===== src/rtl/timing_pkg.sv =====
// Shared types and defaults for the timing_cells reference storage elements.
package timing_pkg;

  localparam int CNT_W_DEF = 16;

  typedef enum logic [1:0] {
    JK_HOLD,
    JK_CLR,
    JK_SET,
    JK_TGL
  } jk_op_t;

  function automatic jk_op_t jk_decode(input logic j, input logic k);
    jk_op_t op;
    case ({j, k})
      2'b10:   op = JK_SET;
      2'b01:   op = JK_CLR;
      2'b11:   op = JK_TGL;
      default: op = JK_HOLD;
    endcase
    return op;
  endfunction

endpackage


===== src/rtl/timing_cnt.sv =====
// Enabled up-counter with async active-low clear.
// TIMING_I_SAT_EN defined: saturates at all-ones; otherwise wraps to zero.
module timing_cnt
  import timing_pkg::*;
#(
  parameter int W = CNT_W_DEF
) (
  input  logic         i_clk,
  input  logic         i_rst_n,
  input  logic         i_en,
  output logic [W-1:0] o_cnt
);

  logic [W-1:0] r_cnt;

  always_ff @(posedge i_clk or negedge i_rst_n) begin
    if (!i_rst_n) begin
      r_cnt <= '0;
    end else if (i_en) begin
`ifdef TIMING_I_SAT_EN
      if (r_cnt != '1) r_cnt <= r_cnt + 1'b1;
`else
      r_cnt <= r_cnt + 1'b1;
`endif
    end
  end

  assign o_cnt = r_cnt;

endmodule


===== src/rtl/timing_cells.sv =====
// Reference set of basic storage elements (latch, edge flops, JK, T, set/clear,
// edge detect, counter, shift register). Optional macro: TIMING_I_SAT_EN.
module timing_cells
  import timing_pkg::*;
#(
  parameter int CNT_W = CNT_W_DEF
) (
  input  logic             CLK,
  input  logic             R,
  input  logic             X,
  input  logic             Y,
  output logic             A,
  output logic             B,
  output logic             C,
  output logic             D,
  output logic             E,
  output logic             F,
  output logic             G,
  output logic             H,
  output logic [CNT_W-1:0] I,
  output logic [CNT_W-1:0] J
);

  logic             r_a;
  logic             r_b;
  logic             r_c;
  logic             r_d;
  logic             r_e;
  logic             r_f;
  logic             r_g;
  logic             r_h;
  logic             r_xq;
  logic [CNT_W-1:0] r_j;
  logic [CNT_W-1:0] w_cnt;

  jk_op_t           w_jk_op;
  logic             w_e_nxt;
  logic             w_f_nxt;
  logic             w_g_nxt;

  // Transparent-high latch; the only output that follows X between edges.
  always_latch begin
    if (!R) begin
      r_a <= 1'b0;
    end else if (CLK) begin
      r_a <= X;
    end
  end

  always_ff @(negedge CLK or negedge R) begin
    if (!R) begin
      r_c <= 1'b0;
    end else begin
      r_c <= X;
    end
  end

  always_comb begin
    w_jk_op = jk_decode(X, Y);
    w_e_nxt = r_e;
    case (w_jk_op)
      JK_SET:  w_e_nxt = 1'b1;
      JK_CLR:  w_e_nxt = 1'b0;
      JK_TGL:  w_e_nxt = ~r_e;
      default: w_e_nxt = r_e;
    endcase

    w_f_nxt = r_f ^ X;

    // Clear dominates when both set and clear are asserted.
    w_g_nxt = r_g;
    if (Y) begin
      w_g_nxt = 1'b0;
    end else if (X) begin
      w_g_nxt = 1'b1;
    end
  end

  always_ff @(posedge CLK or negedge R) begin
    if (!R) begin
      r_b  <= 1'b0;
      r_d  <= 1'b0;
      r_e  <= 1'b0;
      r_f  <= 1'b0;
      r_g  <= 1'b0;
      r_h  <= 1'b0;
      r_xq <= 1'b0;
      r_j  <= '0;
    end else begin
      r_b  <= X;
      r_d  <= X & Y;
      r_e  <= w_e_nxt;
      r_f  <= w_f_nxt;
      r_g  <= w_g_nxt;
      r_h  <= X & ~r_xq;
      r_xq <= X;
      r_j  <= {r_j[CNT_W-2:0], Y};
    end
  end

  timing_cnt #(
    .W (CNT_W)
  ) u_cnt (
    .i_clk   (CLK),
    .i_rst_n (R),
    .i_en    (X),
    .o_cnt   (w_cnt)
  );

  assign A = r_a;
  assign B = r_b;
  assign C = r_c;
  assign D = r_d;
  assign E = r_e;
  assign F = r_f;
  assign G = r_g;
  assign H = r_h;
  assign I = w_cnt;
  assign J = r_j;

endmodule


===== config.mk =====
export PLATFORM = asap7
export DESIGN_NAME = timing_cells
export DESIGN_NICKNAME = d
export VERILOG_FILES = /design/src/rtl/timing_pkg.sv /design/src/rtl/timing_cnt.sv /design/src/rtl/timing_cells.sv
export SDC_FILE = /design/constraint.sdc
export NUM_CORES = 1
export LEC_CHECK = 0
export BUFFER_PORTS_ARGS = -buffer_cell BUFx2_ASAP7_75t_R
export CORE_MARGIN = 1
export CORE_UTILIZATION = 39
export CORNER = WC
export DETAILED_ROUTE_END_ITERATION = 7
export GPL_ROUTABILITY_DRIVEN = 0
export HOLD_SLACK_MARGIN = 10.0
export PLACE_DENSITY = 0.64
export SLEW_MARGIN = 20
export SYNTH_ARGS = -nofsm -noshare
export SYNTH_HDL_FRONTEND = slang
export SYNTH_SLANG_ARGS = --single-unit

===== constraint.sdc =====
# times in ps, capacitances in fF
create_clock -name CLK -period 1234 [get_ports CLK]
set_input_delay 370.2 -clock CLK [delete_from_list [all_inputs] [get_ports CLK]]
set_output_delay 370.2 -clock CLK [all_outputs]
set_load 2 [all_outputs]

Word level (Yosys, flattened, before mapping)
Index checks and enable logic that the tools add are counted.
Widths: inputs -> output; s select.

storage, ports and cells
  register bits after elaboration = 39
  latch bits = 1
  RAM bits = 0
  memory bits (read-only) = 0
  input bits = 4
  output and inout port bits = 40
  word-level logic and storage cells = 32
  memories = 0

operators by class
  add/sub/neg operators = 1
  $mul = 0
  div/mod/pow operators = 0
  order comparisons = 0
  equality and inequality tests = 6
  shift-type cells = 0
  muxes and demuxes = 8
  bitwise logic cells = 5
  reductions and logical operators = 2

operators by type and width
  cell                   count
  $add 16x1->16 const B  1
  $eq 2x2->1 const B     4
  $mux 1                 6
  $pmux 2 s3             1
  $eq 2x1->1 const B     2
  $pmux 1 s3             1
  $reduce_bool 3->1      1
  $and 1x1->1            2
  $not 1->1              2
  $reduce_bool 2->1      1
  $xor 1x1->1            1

Logic depth before layout (Yosys ltp)
Gate-level depths: netlist (run 1).

  depth in word-level cells = 4
  depth in mapped cells = 6
  mapped depth without buffers = 4

Cells and area by module
From an unflattened synthesis (run 1), not the netlist that was laid out.

unflattened totals
  cell total of the unflattened synthesis = 128
  area total of the unflattened synthesis = 22.220 µm²

by module, submodules not included
  module        times used  cells an instance  area an instance (µm²)  sequential area each (µm²)
  timing_cnt    1           70                 11.256                  6.065
  timing_cells  1           58                 10.964                  8.719

==> results of run 1 <==
what timing repair did:
action | CTS | global route
gates resized for setup | 0 | 1
hold buffers | 0 | 0
hold endpoints to repair | 0 | 0
endpoints found under the setup margin | 0 | 1
cell type report:
cell class                 count  share of cell area [%]
clock inverter                 4                   0.895
sequential                    40                    51.2
tap                           54                    5.37
inverter                      41                    6.17
clock buffer                   6                    1.64
multi-input combinational     44                    17.7
timing repair buffer          45                    11.3
tie                           39                    5.82
flip-flops by register name, indices dropped and copies added, names as in the netlist:
name / count
J: 16
u_cnt.o_cnt: 16
A: 1
C: 1
D: 1
E: 1
F: 1
G: 1
H: 1
r_xq: 1
metal layers:
| layer | vias up | share of wire, % |
|---|---|---|
| M7 | - | 0 |
| M6 | 0 | 0 |
| M5 | 0 | 4.6 |
| M4 | 22 | 13 |
| M3 | 74 | 46 |
| M2 | 753 | 36 |
| M1 | 509 | - |
final timing paths:
check | to | slack [ps] | cells past startpoint
max in group gated | clock gate | 210 | 2
worst min register to register | J[8]$_DFF_PN0_ | 67 | 1
worst max register to register | u_cnt.o_cnt[14]$_DFFE_PN0P_ | 787 | 4
worst max-delay path | A$_DLATCH_P_ | 0 | 2
worst min-delay path | J[8]$_DFF_PN0_ | 67 | 1
min in group gated | clock gate | 372 | 2
min in group asynchronous | u_cnt.o_cnt[10]$_DFFE_PN0P_ | 338 | 2
max in group asynchronous | C$_DFF_NN0_ | 240 | 2
through the flow:
stage | utilization, % | instances | power, uW
global route | 53.6 | 273 | 85.1
detailed placement | 52.3 | 264 | 67.3
floorplan | - | 167 | 58.3
CTS | 53.6 | 273 | 82.4
global placement | 52.3 | 264 | 67.1
finish | 53.6 | 273 | 81.5
logic make-up after synthesis:
logic type                count (synthesis)  share of synthesized area [%]
buffers and inverters                    44                           9.35
and+or+nand+nor                          25                           10.7
AOI/OAI and AO/OA                         6                           2.88
latches                                   1                          0.980
other                                     1                          0.196
xor gates and xnor gates                 13                           9.67
DFF                                      39                           66.3
cell usage after synthesis:
library cell  instances  area (sq um)
XNOR2x2               8          1.28
TIEHIx1               1        0.0437
AND2x2                7         0.612
OA21x2                2         0.204
AO21x1                1        0.0875
OR5x1                 3         0.350
OAI21x1               3         0.350
OR4x1                 7         0.714
INVx1                41          1.79
DHLx1                 1         0.219
NAND2x1               2         0.175
OR2x2                 1        0.0875
INVx2                 1        0.0583
XNOR2x1               5         0.875
BUFx6f                1         0.146
BUFx3                 1        0.0875
OR3x1                 5         0.437
DFFASRHQNx1          39          14.8
power breakdown:
part           total (uW)  internal [uW]  leakage [uW]  switching, uW
registers            39.4           33.3        0.0990           5.98
clock network        16.0           5.48        0.0107           10.5
logic                26.1           13.3         0.111           12.7
==> metrics.md, run 1 <==
| Metric | Value |
|---|---|
| Diodes inserted | `0` |
| Clk root buf | `BUFx2` |
| Status | `completed` |
| Grt M3 use | `9.16%` |
| Crit path DAT | `430 ps` |
| DRC Markers | `0` |
| Die height | `9.56 um` |
| Synthesized cell area | `22.3 sq um` |
| Most Crowded Layer GR | `M2` |
| Core area | `54.7 sq um` |
| Synth-to-Final Area Change | `31.4%` |
| Share of post-route cells with drive strength above 1 | `between 30% and 40%` |
| Vias in the first global route | `1345` |
| RSZ-0062 raised after global routing | `true` |
| Ports | `44` |
| Clock buffer depth | `2` |
| Routing usage on M2 | `between 10% and 20%` |
| Sequential cell area | `15.0 sq um` |
| Slowest CP cell | `AND2x2` |
| Hold path startpoint | `J[7]$_DFF_PN0_` |
| Max-Cap Viols | `0` |
| CP top delay family | `simple AND/OR/NAND/NOR gates` |
| Clk_skew | `8.49 ps` |
| Largest net degree at the start of global routing | `41` |
| Initial Util | `40.8%` |
| Synth unique cells | `18` |
| Remaining Overflow, GRT | `0` |
| Max FO, Critical Path | `2` |
| Placed instance area | `28.6 sq um` |
| Vias | `1358` |
| Clock sink count | `40` |
| Die area | `about 90 sq um` |
| HPWL after DPL | `268 um` |
| Final Setup Violations | `0` |
| FF-to-FF Start | `u_cnt.o_cnt[4]$_DFFE_PN0P_` |
| Syn Inst Count | `129` |
| Max-slew violations | `0` |
| TritonCTS clock tree | `built` |
| Worst-Margin Slew | `between 150 and 200 ps` |
| Worst setup margin | `0 ps` |
| Syn avg cell area | `0.173 sq um` |
| Final-report hold violation count | `0` |
| Length of the first detailed-routing pass in iterations | `2` |
| Wire length on M3 | `159 um` |
| Fin Setup TNS | `0 ps` |
| Wire length after detailed routing | `349 um` |
| GR Util M4 | `under 10%` |
| Design Area, Final | `29.3 sq um` |
| Critical path required time | `between 400 and 500 ps` |
| Clk Latency, worst-skew pair | `80 ps` |
| Die Wd | `9.56 um` |
| Multi-input logic area | `5.18 sq um` |
| Vias/cell | `4.97` |
| M2 wire length | `approximately 130 um` |
| Crit Path Class | `input port to latch` |
| Worst vdd ir | `just over 0.8 mV` |
| Startpoint Class | `input port` |
| NumNets Final | `around 220` |
| Rows | `27` |
| TritonCTS Buffers | `5` |
| Max incr delay on CP | `31 ps` |
| Yosys warns | `1` |
| Rel. slew slack | `approximately 45%` |
| H-tree depth | `2` |
| Setup crit end kind | `latch` |
| Seq cells post-synth | `40` |
| Worst path buffer plus inverter count | `1` |
| Fillers | `311` |
| Dpl ws | `0 ps` |
| Most common cell after layout, fill and taps aside | `BUFx2` |
| Antenna Nets Post-Route | `0` |
| Most frequent cells in the layout | `BUFx2 (48), INVx1 (42), DFFASRHQNx1 (39), TIEHIx1 (39), XNOR2x2 (8)` |
| M4 WL | `between 40 and 50 um` |
| Final hold slack | `approximately 67 ps` |
| CP Launch Point | `R` |
| Post-CTS Repair Setup Buffers | `0` |
| P_leak | `0.220 uW` |
| Wire length of the first global-routing pass | `581 um` |
| Drt wl/cell | `1.28 um` |
| # port buffers | `43` |
| CP Cell Sequence | `BUFx2, AND2x2` |
| CTS clk-pin slew, worst paths | `56 ps` |
| GRT Total Usage | `5.13%` |
| First-iteration detailed-routing DRC count | `10` |
| Tightest Hold Check Type | `register to register` |
| Pwr Density | `~2800 mW/mm^2` |
No activity file was read; power rests on OpenSTA's default activity.
==> run 2: changes to the inputs <==
--- a/config.mk
+++ b/config.mk
@@ -7,2 +7,3 @@
 export LEC_CHECK = 0
+export ABC_AREA = 1
 export BUFFER_PORTS_ARGS = -buffer_cell BUFx2_ASAP7_75t_R
@@ -14,3 +15,3 @@
 export HOLD_SLACK_MARGIN = 10.0
-export PLACE_DENSITY = 0.64
+export PLACE_DENSITY = 0.63
 export SLEW_MARGIN = 20
==> constraint.sdc (replaced) <==
# times in ps, capacitances in fF
create_clock -name CLK -period 1234 [get_ports CLK]
set_input_delay 185.1 -clock CLK [delete_from_list [all_inputs] [get_ports CLK]]
set_output_delay 185.1 -clock CLK [all_outputs]
set_load 2 [all_outputs]
==> run 2 against run 1 <==
  * Worst setup slack unchanged
  * Wire length up 11%
  * Count of clock-buffer cells in the layout unchanged
  * Clock power shrank 6%
  * Critical endpoint unchanged
==> metrics.md, run 2 <==
| Metric | Value |
|---|---|
| Diodes inserted | `0 (unchanged)` |
| Yosys warns | `1 (unchanged)` |
| Setup crit end kind | `latch (unchanged)` |
| Worst path buffer plus inverter count | `1 (unchanged)` |
| Clock sink count | `40 (unchanged)` |
| CP top delay family | `simple AND/OR/NAND/NOR gates (unchanged)` |
| Initial Util | `40.6% (was 40.8%)` |
| Vias | `1453 (was 1358)` |
| Post-CTS Repair Setup Buffers | `0 (unchanged)` |
| CP Cell Sequence | `BUFx2, AND2x2 (unchanged)` |
| Tightest Hold Check Type | `register to register (unchanged)` |
| Die height | `10.1 um (was 9.56 um)` |
| Rows | `29 (was 27)` |
| Syn avg cell area | `0.164 sq um (was 0.173 sq um)` |
| Synth unique cells | `21 (was 18)` |
| CTS Hold Bufs | `0 (unchanged)` |
| TritonCTS Buffers | `5 (unchanged)` |
| Max incr delay on CP | `30 ps (was 31 ps)` |
| Final-report hold violation count | `0 (unchanged)` |
| Max-Cap Viols | `0 (unchanged)` |
| HPWL after DPL | `313 um (was 268 um)` |
| Synth area leaders | `DFFASRHQNx1 (58%), XOR2x2 (7.5%), NOR2x1 (7.2%) (was DFFASRHQNx1 (66%), INVx1 (8.0%), XNOR2x2 (5.8%))` |
| Drt wl/cell | `1.27 um (was 1.28 um)` |
| RSZ-0062 raised after global routing | `false (was true)` |
| Worst-Margin Slew | `188 ps (was 177 ps)` |
| Length of the first detailed-routing pass in iterations | `2 (unchanged)` |
| Startpoint Class | `input port (unchanged)` |
| Remaining Overflow, GRT | `0 (unchanged)` |
| P_leak | `0.270 uW (was 0.220 uW)` |
| Most common cell after layout, fill and taps aside | `BUFx2 (unchanged)` |
| Status | `completed (unchanged)` |
| DRC Markers | `0 (unchanged)` |
| Worst vdd ir | `0.639 mV (was 0.814 mV)` |
| Crit path DAT | `244 ps (was 430 ps)` |
| Quantity of gates resized following cts | `0 (unchanged)` |
| TritonCTS clock tree | `built (unchanged)` |
| Wire length after detailed routing | `386 um (was 349 um)` |
| Slowest CP cell | `AND2x2 (unchanged)` |
| Seq cells post-synth | `40 (unchanged)` |
| Synth-to-Final Area Change | `27.6% (was 31.4%)` |
| Top-area cell type share of the netlist area | `57.8% (was 66.3%)` |
| NumNets Final | `251 (was 222)` |
| Vias/cell | `4.76 (was 4.97)` |
| Area leader, netlist | `DFFASRHQNx1 (unchanged)` |
| Sequential cell area | `15.0 sq um (unchanged)` |
| Synthesized cell area | `25.6 sq um (was 22.3 sq um)` |
| Share of synthesized registers carrying an async set or reset | `97.5% (unchanged)` |
| GRT Total Usage | `5.04% (was 5.13%)` |
| Die area | `102 sq um (was 91.4 sq um)` |
| Largest net degree at the start of global routing | `29 (was 41)` |
| H-tree depth | `2 (unchanged)` |
| Share of post-route cells with drive strength above 1 | `33.2% (was 32.9%)` |
| Rel. slew slack | `41.3% (was 44.5%)` |
| Post-synth top flop | `DFFASRHQNx1 (unchanged)` |
| Most frequent cells in the layout | `BUFx2 (51), INVx1 (41), DFFASRHQNx1 (39), TIEHIx1 (39), NOR2x1 (21) (was BUFx2 (48), INVx1 (42), DFFASRHQNx1 (39), TIEHIx1 (39), XNOR2x2 (8))` |
| Crit Path Class | `input port to latch (unchanged)` |
| First-iteration detailed-routing DRC count | `23 (was 10)` |
| Vias in the first global route | `1461 (was 1345)` |
| Die Wd | `10.1 um (was 9.56 um)` |
| Clock buffer depth | `2 (unchanged)` |
| Clk root buf | `BUFx2 (unchanged)` |
| Clk_skew | `7.73 ps (was 8.49 ps)` |
| Ports | `44 (unchanged)` |
| Fin Setup TNS | `0 ps (unchanged)` |
| Most common cell in the netlist | `INVx1 (unchanged)` |
| Max-slew violations | `0 (unchanged)` |
| Final Setup Violations | `0 (unchanged)` |
| Clk Latency, worst-skew pair | `79 ps (was 80 ps)` |
| Core area | `63.0 sq um (was 54.7 sq um)` |
| Fillers | `370 (was 311)` |
| Core Util, Final | `51.8% (was 53.6%)` |
| CTS clk-pin slew, worst paths | `56 ps (about the same)` |
| Critical path required time | `244 ps (was 430 ps)` |
| Max FO, Critical Path | `2 (unchanged)` |
| Multi-input logic area | `8.14 sq um (was 5.18 sq um)` |
| # port buffers | `43 (unchanged)` |
| Wire length of the first global-routing pass | `638 um (was 581 um)` |
| Commonest cells post-synth | `INVx1 (40), DFFASRHQNx1 (39), NOR2x1 (21) (was INVx1 (41), DFFASRHQNx1 (39), XNOR2x2 (8))` |
| Syn Inst Count | `156 (was 129)` |
| Pwr Density | `2550 mW/mm^2 (was 2780 mW/mm^2)` |
| Antenna Nets Post-Route | `0 (unchanged)` |
run 2: cell types whose count changed after synthesis, sizes merged, moves of 4 or more:
cell,before,now
XNOR2,13,2
AOI21,0,4
NOR2,0,23
OR3,5,0
NAND2,2,11
OR4,7,0
XOR2,0,12
NAND3,0,6
run 2: report_power, final:
group          leakage, uW  switching (uW)  total (uW)  internal, uW
clock network      0.00925            9.95        15.0          5.08
registers           0.0975            6.54        37.9          31.3
logic                0.163            16.6        30.1          13.3
run 2: stage by stage:
stage / total power [uW] / hold slack, ps / worst slack, ps / cell area [sq um] / std cells
after floorplan: 61.8 / 80.0 / 0 / 27.2 / 194
after global placement: 70.1 / 71.2 / 0 / 32.0 / 297
after detailed placement: 70.3 / 71.6 / 0 / 32.0 / 297
after CTS: 84.3 / 64.9 / 0 / 32.6 / 305
after global routing: 87.0 / 67.8 / 0 / 32.6 / 305
final: 83.1 / 62.9 / 0 / 32.6 / 305
run 2: final cells by class:
class	instances	area share (%)
clock buffers	6	1.47
clock inverters	3	0.536
inverters	44	6.39
multi-input cells	69	24.9
flip-flops and latches	40	46.0
well taps	58	5.18
tie cells	39	5.23
repair buffers	46	10.3
run 2: cell families after synthesis:
kind of cell	Yosys count	synth area share [%]
latches	1	0.855
AOI/OAI and AO/OA	5	2.17
other	1	0.171
buffers and inverters	46	9.35
and+or+nand+nor	50	20.9
xor gates and xnor gates	14	8.78
DFF	39	57.8
run 2: layer usage:
layer	routed length (um)	global-route usage [%]	vias to the layer above	part of all wire (%)
M1	-	-	575	-
M2	149	10.5	784	39
M3	177	9.32	71	46
M4	45	3.45	23	12
M5	13	1.78	0	3.4
M6	0	0	0	0
M7	0	0	-	0
run 2: worst paths after layout:
path                                             from                          end  slack (ps)  depth (start not counted)
max                                                 R                 A$_DLATCH_P_           0                          2
min                                    J[8]$_DFF_PN0_               J[9]$_DFF_PN0_          63                          1
max reg2reg                u_cnt.o_cnt[0]$_DFFE_PN0P_  u_cnt.o_cnt[12]$_DFFE_PN0P_         877                          4
min reg2reg                            J[8]$_DFF_PN0_               J[9]$_DFF_PN0_          63                          1
max in group gated                                  R                   clock gate         436                          2
max in group asynchronous                           R                  C$_DFF_NN0_         464                          2
min in group asynchronous                           R                G$_DFFE_PN0P_         130                          2
min in group gated                                  R                   clock gate         163                          2
==> run 3: changes to the inputs <==
Settings changed: ABC_AREA 1 to not set, BUFFER_PORTS_ARGS -buffer_cell BUFx2_ASAP7_75t_R to not set, DONT_BUFFER_PORTS set to 1, PLACE_DENSITY 0.63 to 0.57, SYNTH_HIERARCHICAL set to 1, SYNTH_MINIMUM_KEEP_SIZE set to 0.
==> run 3 against run 2 <==
  * Clock power grew 20%
  * Die area shrank 11%
  * Worst setup slack is the same
  * Combinational power shrank 32%
  * Clock skew grew 0.43 ps
  * Critical path depth shrank 1
  * Power shrank 7.6%
  * Register-to-register slack lost 67 ps
  * Sequential power is essentially flat
  * Worst hold slack lost 2.9 ps
  * Critical endpoint unchanged
  * Largest power group unchanged
==> metrics.md, run 3 <==
| Metric | Value |
|---|---|
| Largest net degree at the start of global routing | `42 (was 29)` |
| Slowest CP cell | `AND2x2 (unchanged)` |
| Largest family of logic cells by synthesized area | `simple AND/OR/NAND/NOR gates (unchanged)` |
| Yosys warns | `33 (was 1)` |
| Diodes inserted | `0 (unchanged)` |
| Share of post-route cells with drive strength above 1 | `21.8% (was 33.2%)` |
| Max-Cap Viols | `0 (unchanged)` |
| Synthesized cell area | `22.2 sq um (was 25.6 sq um)` |
| CP Cell Sequence | `AND2x2 (was BUFx2, AND2x2)` |
| Tightest Hold Check Type | `input port to async pin (was register to register)` |
| Final hold slack | `60.0 ps (was 62.9 ps)` |
| Fillers | `285 (was 370)` |
| Clk_skew | `8.16 ps (was 7.73 ps)` |
| CP top delay family | `simple AND/OR/NAND/NOR gates (unchanged)` |
| DP Cell Count | `219 (was 297)` |
| NumNets Final | `177 (was 251)` |
| Vias/cell | `5.15 (was 4.76)` |
| DRC Markers | `0 (unchanged)` |
| Most common cell after layout, fill and taps aside | `INVx1 (was BUFx2)` |
| P_leak | `0.184 uW (was 0.270 uW)` |
| Worst path buffer plus inverter count | `0 (was 1)` |
| Synth unique cells | `19 (was 21)` |
| Die height | `9.55 um (was 10.1 um)` |
| H-tree depth | `2 (unchanged)` |
| Wire length of the first global-routing pass | `542 um (was 638 um)` |
| Area leader, netlist | `DFFASRHQNx1 (unchanged)` |
| Post-synth top flop | `DFFASRHQNx1 (unchanged)` |
| Pwr Density | `2930 mW/mm^2 (was 2550 mW/mm^2)` |
| Worst vdd ir | `0.530 mV (was 0.639 mV)` |
| Clk Latency, worst-skew pair | `81 ps (was 79 ps)` |
| RSZ-0062 raised after global routing | `false (unchanged)` |
| Top-area cell type share of the netlist area | `66.5% (was 57.8%)` |
| Max FO, Critical Path | `41 (was 2)` |
| Crit Path Class | `input port to latch (unchanged)` |
| Synth-to-Final Area Change | `18.0% (was 27.6%)` |
| Post-CTS Repair Setup Buffers | `0 (unchanged)` |
| Synth area leaders | `DFFASRHQNx1 (67%), XNOR2x2 (10%), INVx1 (7.9%) (was DFFASRHQNx1 (58%), XOR2x2 (7.5%), NOR2x1 (7.2%))` |
| Simple-Gate Fraction of Synth Area | `11.0% (was 20.9%)` |
| Startpoint Class | `input port (unchanged)` |
| Final-report hold violation count | `0 (unchanged)` |
| Initial Util | `40.6% (about the same)` |
| R2r worst-path depth | `4 (unchanged)` |
| Syn avg cell area | `0.174 sq um (was 0.164 sq um)` |
| FF-to-FF Start | `u_cnt/o_cnt[6]$_DFFE_PN0P_ (was u_cnt.o_cnt[0]$_DFFE_PN0P_)` |
| Status | `completed (unchanged)` |
| R2R Setup Slk | `811 ps (was 877 ps)` |
| Commonest cells post-synth | `INVx1 (40), DFFASRHQNx1 (39), XNOR2x2 (14) (was INVx1 (40), DFFASRHQNx1 (39), NOR2x1 (21))` |
| Seq cells post-synth | `40 (unchanged)` |
| Die Wd | `9.55 um (was 10.1 um)` |
| Vias in the first global route | `1129 (was 1461)` |
| Remaining Overflow, GRT | `0 (unchanged)` |
| Core area | `54.7 sq um (was 63.0 sq um)` |
| CTS clk-pin slew, worst paths | `59 ps (was 56 ps)` |
| Max incr delay on CP | `35 ps (was 30 ps)` |
| Worst r2r dst | `u_cnt/o_cnt[15]$_DFFE_PN0P_ (was u_cnt.o_cnt[12]$_DFFE_PN0P_)` |
| Setup crit end kind | `latch (unchanged)` |
| XOR/XNOR Fraction of Synth Area | `10.9% (was 8.78%)` |
| Wire length after detailed routing | `342 um (was 386 um)` |
| Antenna Nets Post-Route | `0 (unchanged)` |
| # port buffers | `0 (was 43)` |
| Share of synthesized registers carrying an async set or reset | `97.5% (unchanged)` |
| Syn Inst Count | `128 (was 156)` |
| Rel. slew slack | `75.5% (was 41.3%)` |
| GRT Total Usage | `4.89% (was 5.04%)` |
| CTS Hold Bufs | `0 (unchanged)` |
| Fin Setup TNS | `0 ps (unchanged)` |
| Adder-Cell Fraction of Synth Area | `0% (unchanged)` |
| Clock sink count | `40 (unchanged)` |
| Drt wl/cell | `1.50 um (was 1.27 um)` |
| Most frequent cells in the layout | `INVx1 (41), DFFASRHQNx1 (39), TIEHIx1 (39) (was BUFx2 (51), INVx1 (41), DFFASRHQNx1 (39), TIEHIx1 (39), NOR2x1 (21))` |
| Die area | `91.2 sq um (was 102 sq um)` |
| Crit path DAT | `230 ps (was 244 ps)` |
| Worst setup margin | `0 ps (unchanged)` |
| Quantity of gates resized following cts | `0 (unchanged)` |
| Final Setup Violations | `0 (unchanged)` |
| Most common cell in the netlist | `INVx1 (unchanged)` |
| HPWL after DPL | `260 um (was 313 um)` |
| Rows | `27 (was 29)` |
| Dpl ws | `0 ps (unchanged)` |
| Vias | `1175 (was 1453)` |
| Length of the first detailed-routing pass in iterations | `2 (unchanged)` |
| Max-slew violations | `0 (unchanged)` |
| Design Area, Final | `26.2 sq um (was 32.6 sq um)` |
| Fin cells | `228 (was 305)` |
| TritonCTS Buffers | `5 (unchanged)` |
| Placed instance area | `25.4 sq um (was 32.0 sq um)` |
| Ports | `44 (unchanged)` |
| First-iteration detailed-routing DRC count | `43 (was 23)` |
| Worst-Margin Slew | `78.4 ps (was 188 ps)` |
| Clk root buf | `BUFx2 (unchanged)` |
| Critical path required time | `230 ps (was 244 ps)` |
| Compound-Gate Fraction of Synth Area | `1.84% (was 2.17%)` |
| TritonCTS clock tree | `built (unchanged)` |
| Clock buffer depth | `2 (unchanged)` |
-- run 3: cell types whose count changed after synthesis, sizes merged, moves of 2 or more --
| cell | previous run | this run |
|---|---|---|
| XNOR2 | 2 | 15 |
| AND3 | 2 | 0 |
| NOR3 | 2 | 0 |
| OR5 | 0 | 3 |
| NOR2 | 23 | 2 |
| INV | 45 | 42 |
| NAND2 | 11 | 1 |
| AOI21 | 4 | 0 |
| XOR2 | 12 | 0 |
| NAND3 | 6 | 0 |
| OR4 | 0 | 4 |
| OR2 | 1 | 3 |
| OR3 | 0 | 6 |
-- run 3: worst max path at each step --
stage,startpoint,endpoint,slack [ps],depth (start not counted)
final,R,A$_DLATCH_P_,0,1
after global placement,R,A$_DLATCH_P_,0,1
after CTS,R,A$_DLATCH_P_,0,1
after detailed placement,R,A$_DLATCH_P_,0,1
after global routing,R,A$_DLATCH_P_,0,1
after floorplan,X,A$_DLATCH_P_,0,1
-- run 3: cells by family (layout without fill, tap and decap cells) --
kind of cell,Yosys count,count (layout)
other cells,2,39
simple gates,25,25
latches,1,1
xor+xnor,15,15
buf+inv,42,51
flops,39,39
compound gates,4,4
-- run 3: cell type report --
cell class,count,area (sq um),share of cell area [%]
Multi-Input combinational cell,44,5.26,20.1
Clock inverter,4,0.292,1.11
Clock buffer,6,0.569,2.17
Tie cell,39,1.71,6.50
Sequential cell,40,15.0,57.2
Inverter,41,1.82,6.95
Tap cell,54,1.57,6.00
-- run 3: report_power, final --
| part | switching (uW) | leakage (uW) | internal [uW] |
|---|---|---|---|
| clock network | 10.8 | 0.0137 | 7.18 |
| logic | 11.1 | 0.0720 | 9.40 |
| registers | 4.86 | 0.0987 | 33.2 |
| total | 26.8 | 0.184 | 49.8 |
-- run 3: routing by layer --
metal	routed length, um	track usage [%]	share of wire [%]
M5	25	2.11	7.3
M3	163	9.77	48
M7	0	0	0
M4	40	3.03	12
M6	0	0	0
M2	112	9.19	33
-- run 3: stage by stage --
step / power [uW] / util (%)
2_1_floorplan: 58.0 / -
3_3_place_gp: 60.0 / 46.4
3_5_place_dp: 60.5 / 46.4
4_1_cts: 77.5 / 47.9
5_1_grt: 79.6 / 47.9
6_report: 76.7 / 47.9
